[src/rtl/pipe_pkg.sv]
`default_nettype none
// ============================================================================
// Package : pipe_pkg
// Shared state encoding and defaults for the pipeline skid register.
// Rev     : 1.0
// ============================================================================
package pipe_pkg;

    localparam int DEFAULT_DATA_W = 32;
    localparam int STATE_W        = 2;

    typedef logic [STATE_W-1:0] state_t;

    // Encoding equals the number of held payloads, so occupancy is the state itself.
    localparam state_t ST_EMPTY = 2'd0;
    localparam state_t ST_BUSY  = 2'd1;
    localparam state_t ST_FULL  = 2'd2;

    function automatic logic [1:0] state_occupancy(input state_t s);
        return s;
    endfunction

endpackage
`default_nettype wire

[src/rtl/pipe_en_reg.sv]
`default_nettype none
// ============================================================================
// Module : pipe_en_reg
// DATA_W-wide register with load enable and synchronous active-low reset.
// Rev    : 1.0
// ============================================================================
module pipe_en_reg #(
    parameter int                DATA_W    = 32,
    parameter logic [DATA_W-1:0] RESET_VAL = '0
) (
    input  logic              clk,
    input  logic              rst_n,
    input  logic              load,
    input  logic [DATA_W-1:0] d,
    output logic [DATA_W-1:0] q
);

    logic [DATA_W-1:0] data_q;
    logic [DATA_W-1:0] data_d;

    always_comb begin
        data_d = data_q;
        if (load) begin
            data_d = d;
        end
    end

    always_ff @(posedge clk) begin
        if (!rst_n) begin
            data_q <= RESET_VAL;
        end else begin
            data_q <= data_d;
        end
    end

    assign q = data_q;

endmodule
`default_nettype wire

[src/rtl/pipe_skid_reg.sv]
`default_nettype none
// ============================================================================
// Module : pipe_skid_reg
// Two-entry skid pipeline stage: registered in_ready/out_valid, FIFO order, flush.
// Rev    : 1.0
// ============================================================================
module pipe_skid_reg
    import pipe_pkg::*;
#(
    parameter int                DATA_W    = DEFAULT_DATA_W,
    parameter logic [DATA_W-1:0] RESET_VAL = '0
) (
    input  logic              clk,
    input  logic              rst_n,
    input  logic              in_valid,
    input  logic [DATA_W-1:0] in_data,
    output logic              in_ready,
    output logic              out_valid,
    output logic [DATA_W-1:0] out_data,
    input  logic              out_ready,
    input  logic              flush,
    output logic [1:0]        occupancy
);

    state_t            state_q;
    state_t            state_d;
    logic              in_ready_q;
    logic              in_ready_d;
    logic              out_valid_q;
    logic              out_valid_d;

    logic              w_accept;
    logic              w_pop;
    logic              w_main_load;
    logic              w_skid_load;
    logic [DATA_W-1:0] w_main_din;
    logic [DATA_W-1:0] w_main_q;
    logic [DATA_W-1:0] w_skid_q;

    assign w_accept = in_valid & in_ready_q;
    assign w_pop    = out_valid_q & out_ready;

    always_ff @(posedge clk) begin
        if (!rst_n) begin
            state_q     <= ST_EMPTY;
            in_ready_q  <= 1'b1;
            out_valid_q <= 1'b0;
        end else begin
            state_q     <= state_d;
            in_ready_q  <= in_ready_d;
            out_valid_q <= out_valid_d;
        end
    end

    always_comb begin
        state_d = state_q;
        if (flush) begin
            state_d = ST_EMPTY;
        end else begin
            case (state_q)
                ST_EMPTY: if (w_accept) state_d = ST_BUSY;
                ST_BUSY: begin
                    if (w_accept && !w_pop) begin
                        state_d = ST_FULL;
                    end else if (w_pop && !w_accept) begin
                        state_d = ST_EMPTY;
                    end
                end
                ST_FULL:  if (w_pop) state_d = ST_BUSY;
                default:  state_d = ST_EMPTY;
            endcase
        end
    end

    // Handshake outputs are registered from the next state so they leave a flop.
    always_comb begin
        in_ready_d  = (state_d != ST_FULL);
        out_valid_d = (state_d != ST_EMPTY);
        w_main_load = 1'b0;
        w_skid_load = 1'b0;
        w_main_din  = in_data;
        if (!flush) begin
            case (state_q)
                ST_EMPTY: w_main_load = w_accept;
                ST_BUSY: begin
                    w_main_load = w_accept & w_pop;
                    w_skid_load = w_accept & ~w_pop;
                end
                ST_FULL: begin
                    w_main_load = w_pop;
                    w_main_din  = w_skid_q;
                end
                default: begin
                    w_main_load = 1'b0;
                    w_skid_load = 1'b0;
                end
            endcase
        end
    end

    pipe_en_reg #(
        .DATA_W    (DATA_W),
        .RESET_VAL (RESET_VAL)
    ) u_main (
        .clk   (clk),
        .rst_n (rst_n),
        .load  (w_main_load),
        .d     (w_main_din),
        .q     (w_main_q)
    );

    pipe_en_reg #(
        .DATA_W    (DATA_W),
        .RESET_VAL (RESET_VAL)
    ) u_skid (
        .clk   (clk),
        .rst_n (rst_n),
        .load  (w_skid_load),
        .d     (in_data),
        .q     (w_skid_q)
    );

    assign in_ready  = in_ready_q;
    assign out_valid = out_valid_q;
    assign out_data  = w_main_q;
    assign occupancy = state_occupancy(state_q);

endmodule
`default_nettype wire

[config.mk]
export PLATFORM = ihp-sg13g2
export DESIGN_NAME = pipe_skid_reg
export DESIGN_NICKNAME = d
export VERILOG_FILES = /design/src/rtl/pipe_pkg.sv /design/src/rtl/pipe_en_reg.sv /design/src/rtl/pipe_skid_reg.sv
export SDC_FILE = /design/constraint.sdc
export NUM_CORES = 1
export LEC_CHECK = 0
export ABC_AREA = 0
export BUFFER_PORTS_ARGS = -buffer_cell sg13g2_buf_2
export CAP_MARGIN = 20
export CORE_MARGIN = 30
export CORE_UTILIZATION = 30
export CTS_CLUSTER_DIAMETER = 120
export CTS_CLUSTER_SIZE = 8
export DETAILED_ROUTE_END_ITERATION = 10
export PLACE_DENSITY_LB_ADDON = 0.08
export SLEW_MARGIN = 20
export SYNTH_ARGS = -nofsm -noshare
export SYNTH_HDL_FRONTEND = slang
export SYNTH_HIERARCHICAL = 1
export SYNTH_SLANG_ARGS = --single-unit
[constraint.sdc]
create_clock -name clk -period 3.2 [get_ports clk]
set_input_delay 0.64 -clock clk [delete_from_list [all_inputs] [get_ports clk]]
set_output_delay 0.64 -clock clk [all_outputs]
set_load 0.01 [all_outputs]
==> flow_summary.ini, run 1 <==
[outcome]
status = finished, violations left
violations = max-fanout violations

[grt]
grt_pass1_vias = 2520
metal4_usage = 0
gr-usage-all-layers = 0.0396
busiest_layer = Metal2
grt.overflow.total = 0
global_route.usage.metal3 = 0.0715
grt_max_degree = 17
antenna_found_initial = 0
use_metal2 = 0.0881
grt_pass1_wl_um = 18300

[placed_design]
numPortBuffers = 72
routabilityCongestion = 0.496
place_hpwl_um = 9350

[die]
dieArea_um2 = 42500
tap_cells = 0
core_area_um2 = 20900
placementRows = 38
io_pins = 73
start_util = 0.307
die_h_um = 206
die_x_um = 206

[timing]
hold_viol = 0
min_period_ns = 1.93
fmax_mhz = 519
max_slew.worst_pin.slew_ns = 0.495
skew_ns = 0.00235
rsz0062_at_grt = false
finalSetupViolCount = 0
holdWs_ns = 0.386
drv_fanout = 1
slew_viol_final = 0
finalCritPeriodShare = 0.602
max_slew_margin = 0.803
tns_ns = 0

[synthesis]
synth-seq-area-share = 0.520
synth_area_um2 = 6410
synthMuxAreaShare = 0.273
synthTopCellsByArea = dfrbpq_1 52%, mux2_1 25%, and2_1 9.1%, buf_16 5.7%, mux2_2 1.9%
synth_area_leader_cell = dfrbpq_1
ys_ff_latch = 68
synthSimpleGateAreaFrac = 0.115
synth_compound_gate_area_share = 0.0102
synth_comb_area_leader = multiplexers
synth_top_area_frac = 0.520
synth_cells = 272
syn_avg_cell_area_um2 = 23.6
ys_warn_count = 5
synth.distinct_cells = 24
synth_xor_area_frac = 0

[route]
dr.first_iter.drc_count = 75
dr.pass1.iters = 4
finalWirelength_um = 12000
vias_per_cell = 4.95
drc = 0
dr_total_vias = 2203
ant_nets = 0
wire_per_inst_um = 27.0

[run]
maxCapViolations = 0

[finish]
layout_common_cells = 90 x mux2_1, 74 x buf_2, 68 x dfrbpq_1, 68 x tiehi, 64 x and2_1
diodes = 0
final.fill_count = 1312
fin_nets = 472
syn_to_final_growth_pct = 25.5
drive_gt1_frac = 0.222
layout_commonest_cell = mux2_1
utilization = 0.385
register_area_um2 = 3330
multi_input_area_um2 = 2550

[clocking]
cts.clk_slew.worst_paths_ns = 0.03
postCtsSetupRepairBufs = 0
insertion_delay_ns = 0.29
holdBufCountCts = 0
htreeDepth = 4
cts_tree = done
cts_resized = 0
cts_buffers = 17
clockBufferDepth = 2
cts_root_buffer = buf_8
cts_sinks = 68

[power_and_ir_drop]
power_density_nw_per_um2 = 299
vdd.ir_drop.worst_mv = 2.26
leakagePower_nw = 850

[worst_setup_path]
cp.required_ns = 3.37
crit_chain = buf_2, nand3b_1, or2_1, a21oi_1, buf_1, buf_1, mux2_1, and2_1
criticalPathCategory = in -> reg
critPathMaxStageDelay_ns = 0.34
critical_path_arrival_ns = 2.10
crit_path_frequent_cell = buf_1
critPathSlowestCell = a21oi_1
start_kind = input port
r2r_slack_ns = 1.42
path_max_fanout = 8
end_kind = flop

[min_path]
hp-class = reg -> reg
## kinds of logic (layout without fill, tap and decap cells)
group           after synthesis  count (layout)
other cells                   3              68
compound gates                6               6
flops                        68              68
simple gates                 79              79
mux                          96              96
buf+inv                      20             128
## report_power, final
group          total [mW]  switching [mW]  internal, mW
Clock                1.07           0.316         0.758
Sequential           1.19         0.00879          1.18
Combinational       0.139          0.0610        0.0776
## layer usage
| metal | wire length, um | part of all wire |
|---|---|---|
| Metal5 | 0 | 0 |
| Metal4 | 36 | 0.0030 |
| Metal3 | 5940 | 0.49 |
| Metal2 | 6050 | 0.50 |
## cell type report
cell class,count,area share
clock buffers,17,0.0931
clock inverters,12,0.00812
inverters,1,0.000677
multi-input cells,181,0.318
flip-flops and latches,68,0.414
tie cells,68,0.0613
repair buffers,98,0.105
## worst max-delay path: cells and delay by family
family / cells / cell delay [ns]
muxes: 1 / 0.22
AOI/OAI and AO/OA: 1 / 0.34
buffers and inverters: 3 / 0.53
and+or+nand+nor: 3 / 0.38
## synth_stat cells (all sizes together)
cell and number:
a21o 3, buf 19, nor2 1, mux2 96, or2 1, nor3 1, nand3 2, o21ai 2
nand4 1, and4 1, nand2 3, nand3b 1, a21oi 1, and2 64, dfrbpq 68, nor2b 1
tiehi 3, inv 1, nand2b 1, and3 2
## flip-flops by register name, summed over array words and instances, names as in the netlist
register,flops
u_skid/q,32
occupancy,2
u_main/q,32
in_ready,1
out_valid,1
## final timing paths
check | depth (start not counted) | endpoint | from
max | 8 | u_main/q[14] | in_valid
min | 2 | u_main/q[25] | u_main/q[25]
max reg2reg | 7 | u_main/q[14] | occupancy[1]
min reg2reg | 2 | u_main/q[25] | u_main/q[25]
## through the flow
stage / area (um^2) / setup slack [ns] / cells / power, mW
after floorplan: 6880 / 1.62 / 337 / 1.31
after global placement: 7230 / 0.956 / 416 / 1.35
after detailed placement: 7230 / 0.926 / 416 / 1.35
after CTS: 8050 / 1.23 / 445 / 2.44
after global routing: 8050 / 1.12 / 445 / 2.49
final: 8050 / 1.27 / 445 / 2.41
No activity file was read; power rests on OpenSTA's default activity.
==> run 2: changes to the inputs <==
- clock period: 3.2 -> 1.6 ns (I/O delays scaled with it)
==> flow_summary.ini, run 2 (synthesized netlist as in run 1, its figures left out) <==
[worst_setup_path]
critPathBufInv = 2
path_delay_family = simple AND/OR/NAND/NOR gates
critPathMaxStageDelay_ns = 0.23
rr_startpoint = occupancy[1]
critPathSlowestCell = dfrbpq_1
path_max_fanout = 8
start_kind = flop
end_kind = flop
crit_chain = nand3b_1, or2_1, a21oi_1, buf_2, buf_4, mux2_1, and2_1
r2r_slack_ns = 0.25
cp.required_ns = 1.78
criticalPathCategory = reg -> reg
r2r_end = u_main/q[12]
reg2reg_depth = 7
critical_path_arrival_ns = 1.52

[min_path]
min_from = flush
hold_end = in_ready
hold_depth = 3
hp-class = in -> reg

[clocking]
holdBufCountCts = 0
postCtsSetupRepairBufs = 0
cts_sinks = 68
clockBufferDepth = 2
cts.clk_slew.worst_paths_ns = 0.03
insertion_delay_ns = 0.29
cts_root_buffer = buf_8
cts_resized = 0
htreeDepth = 4
cts_buffers = 17
cts_tree = done

[power_and_ir_drop]
leakagePower_nw = 845
intPower_mw = 4.05
power_frac_seq = 0.495
clkPwrFrac = 0.446
switchingPower_uw = 774
vdd.ir_drop.worst_mv = 9.27
combinationalPowerShare = 0.059
power_mw = 4.82
p_sw_frac = 0.161
power_density_nw_per_um2 = 590

[die]
core_area_um2 = 20900
die_x_um = 206
io_pins = 73
dieArea_um2 = 42500
start_util = 0.307
placementRows = 38
die_h_um = 206
tap_cells = 0

[timing]
fmax_mhz = 743
rsz0062_at_grt = false
min_period_ns = 1.35
tns_ns = 0
skew_ns = 0.00248
drv_fanout = 1
finalSetupViolCount = 0
slew_viol_final = 0
max_slew.worst_pin.slew_ns = 0.341
hold_viol = 0
finalCritPeriodShare = 0.841
max_slew_margin = 0.864

[finish]
finalNonFillerCells = 451
drive_gt1_frac = 0.239
diodes = 0
syn_to_final_growth_pct = 27.6
layout_common_cells = 90 x mux2_1, 76 x buf_2, 68 x dfrbpq_1, 68 x tiehi, 64 x and2_1
layout_commonest_cell = mux2_1
fin_nets = 478

[route]
wl_metal4_um = 11
dr_total_vias = 2197
routed-wl-metal3_um = 5810
drc = 0
dr.pass1.iters = 4
vias_per_cell = 4.87
routed.top_layer = Metal4
wl_metal2_um = 6120
dr.first_iter.drc_count = 57
wire_per_inst_um = 26.5
finalWirelength_um = 11900
ant_nets = 0

[outcome]
violations = max-fanout violations
status = finished, violations left

[placed_design]
numPortBuffers = 72
routabilityCongestion = 0.499
place_hpwl_um = 9300
dp.cells = 422

[grt]
gr-usage-all-layers = 0.0401
grt_pass1_wl_um = 18100
antenna_found_initial = 0
grt_pass1_vias = 2561
grt_max_degree = 17
grt.overflow.total = 0

[run]
maxCapViolations = 0
==> run 2: cell types whose count changed in the layout (fill, tap and decap cells not counted), sizes merged <==
cell / before / now
buf: 115 / 121
==> run 2: final cells by class <==
cell class	instances	area (um^2)
inverters	1	5.44
clock inverters	12	65.3
clock buffers	17	749
fillers	1306	12700
multi-input cells	181	2550
repair buffers	104	980
flip-flops and latches	68	3330
tie cells	68	494
==> run 2: worst max path at each step <==
| stage | slack (ns) | endpoint | cells after the start | startpoint |
|---|---|---|---|---|
| after floorplan | 0.34 | u_main/q[0] | 7 | in_valid |
| after global placement | 0.14 | u_main/q[1] | 8 | in_valid |
| final | 0.25 | u_main/q[12] | 7 | occupancy[1] |
| after global routing | 0.11 | u_main/q[2] | 7 | occupancy[1] |
| after detailed placement | 0.11 | u_main/q[2] | 8 | in_valid |
| after CTS | 0.22 | u_main/q[2] | 7 | occupancy[1] |
==> run 2: through the flow <==
stage | area (um^2) | utilization | hold slack (ns) | worst slack (ns)
final | 8180 | 0.392 | 0.279 | 0.255
after global routing | 8180 | 0.392 | 0.272 | 0.111
after CTS | 8180 | 0.392 | 0.260 | 0.223
after detailed placement | 7360 | 0.353 | 0.377 | 0.113
after global placement | 7360 | 0.353 | 0.377 | 0.135
after floorplan | 6880 | - | 0.367 | 0.336
==> run 2: power groups by stage <==
| stage | Combinational (mW) | Sequential [mW] | Clock, mW |
|---|---|---|---|
| after CTS | 0.291 | 2.39 | 2.20 |
| after detailed placement | 0.290 | 2.41 | 0 |
| final | 0.285 | 2.39 | 2.15 |
| after global routing | 0.320 | 2.39 | 2.28 |
| after global placement | 0.290 | 2.41 | 0 |
| after floorplan | 0.202 | 2.41 | 0 |
==> run 2: metal layers <==
layer / vias up / GRT usage
Metal1: 1262 / -
Metal4: 0 / 0
Metal5: - / 0
Metal2: 931 / 0.0895
Metal3: 4 / 0.0724
==> run 2: tightest hold or removal path, cell delays in order <==
cell and delay [ns]:
buf_2 0.07, nor2b_1 0.07, nand3_1 0.05
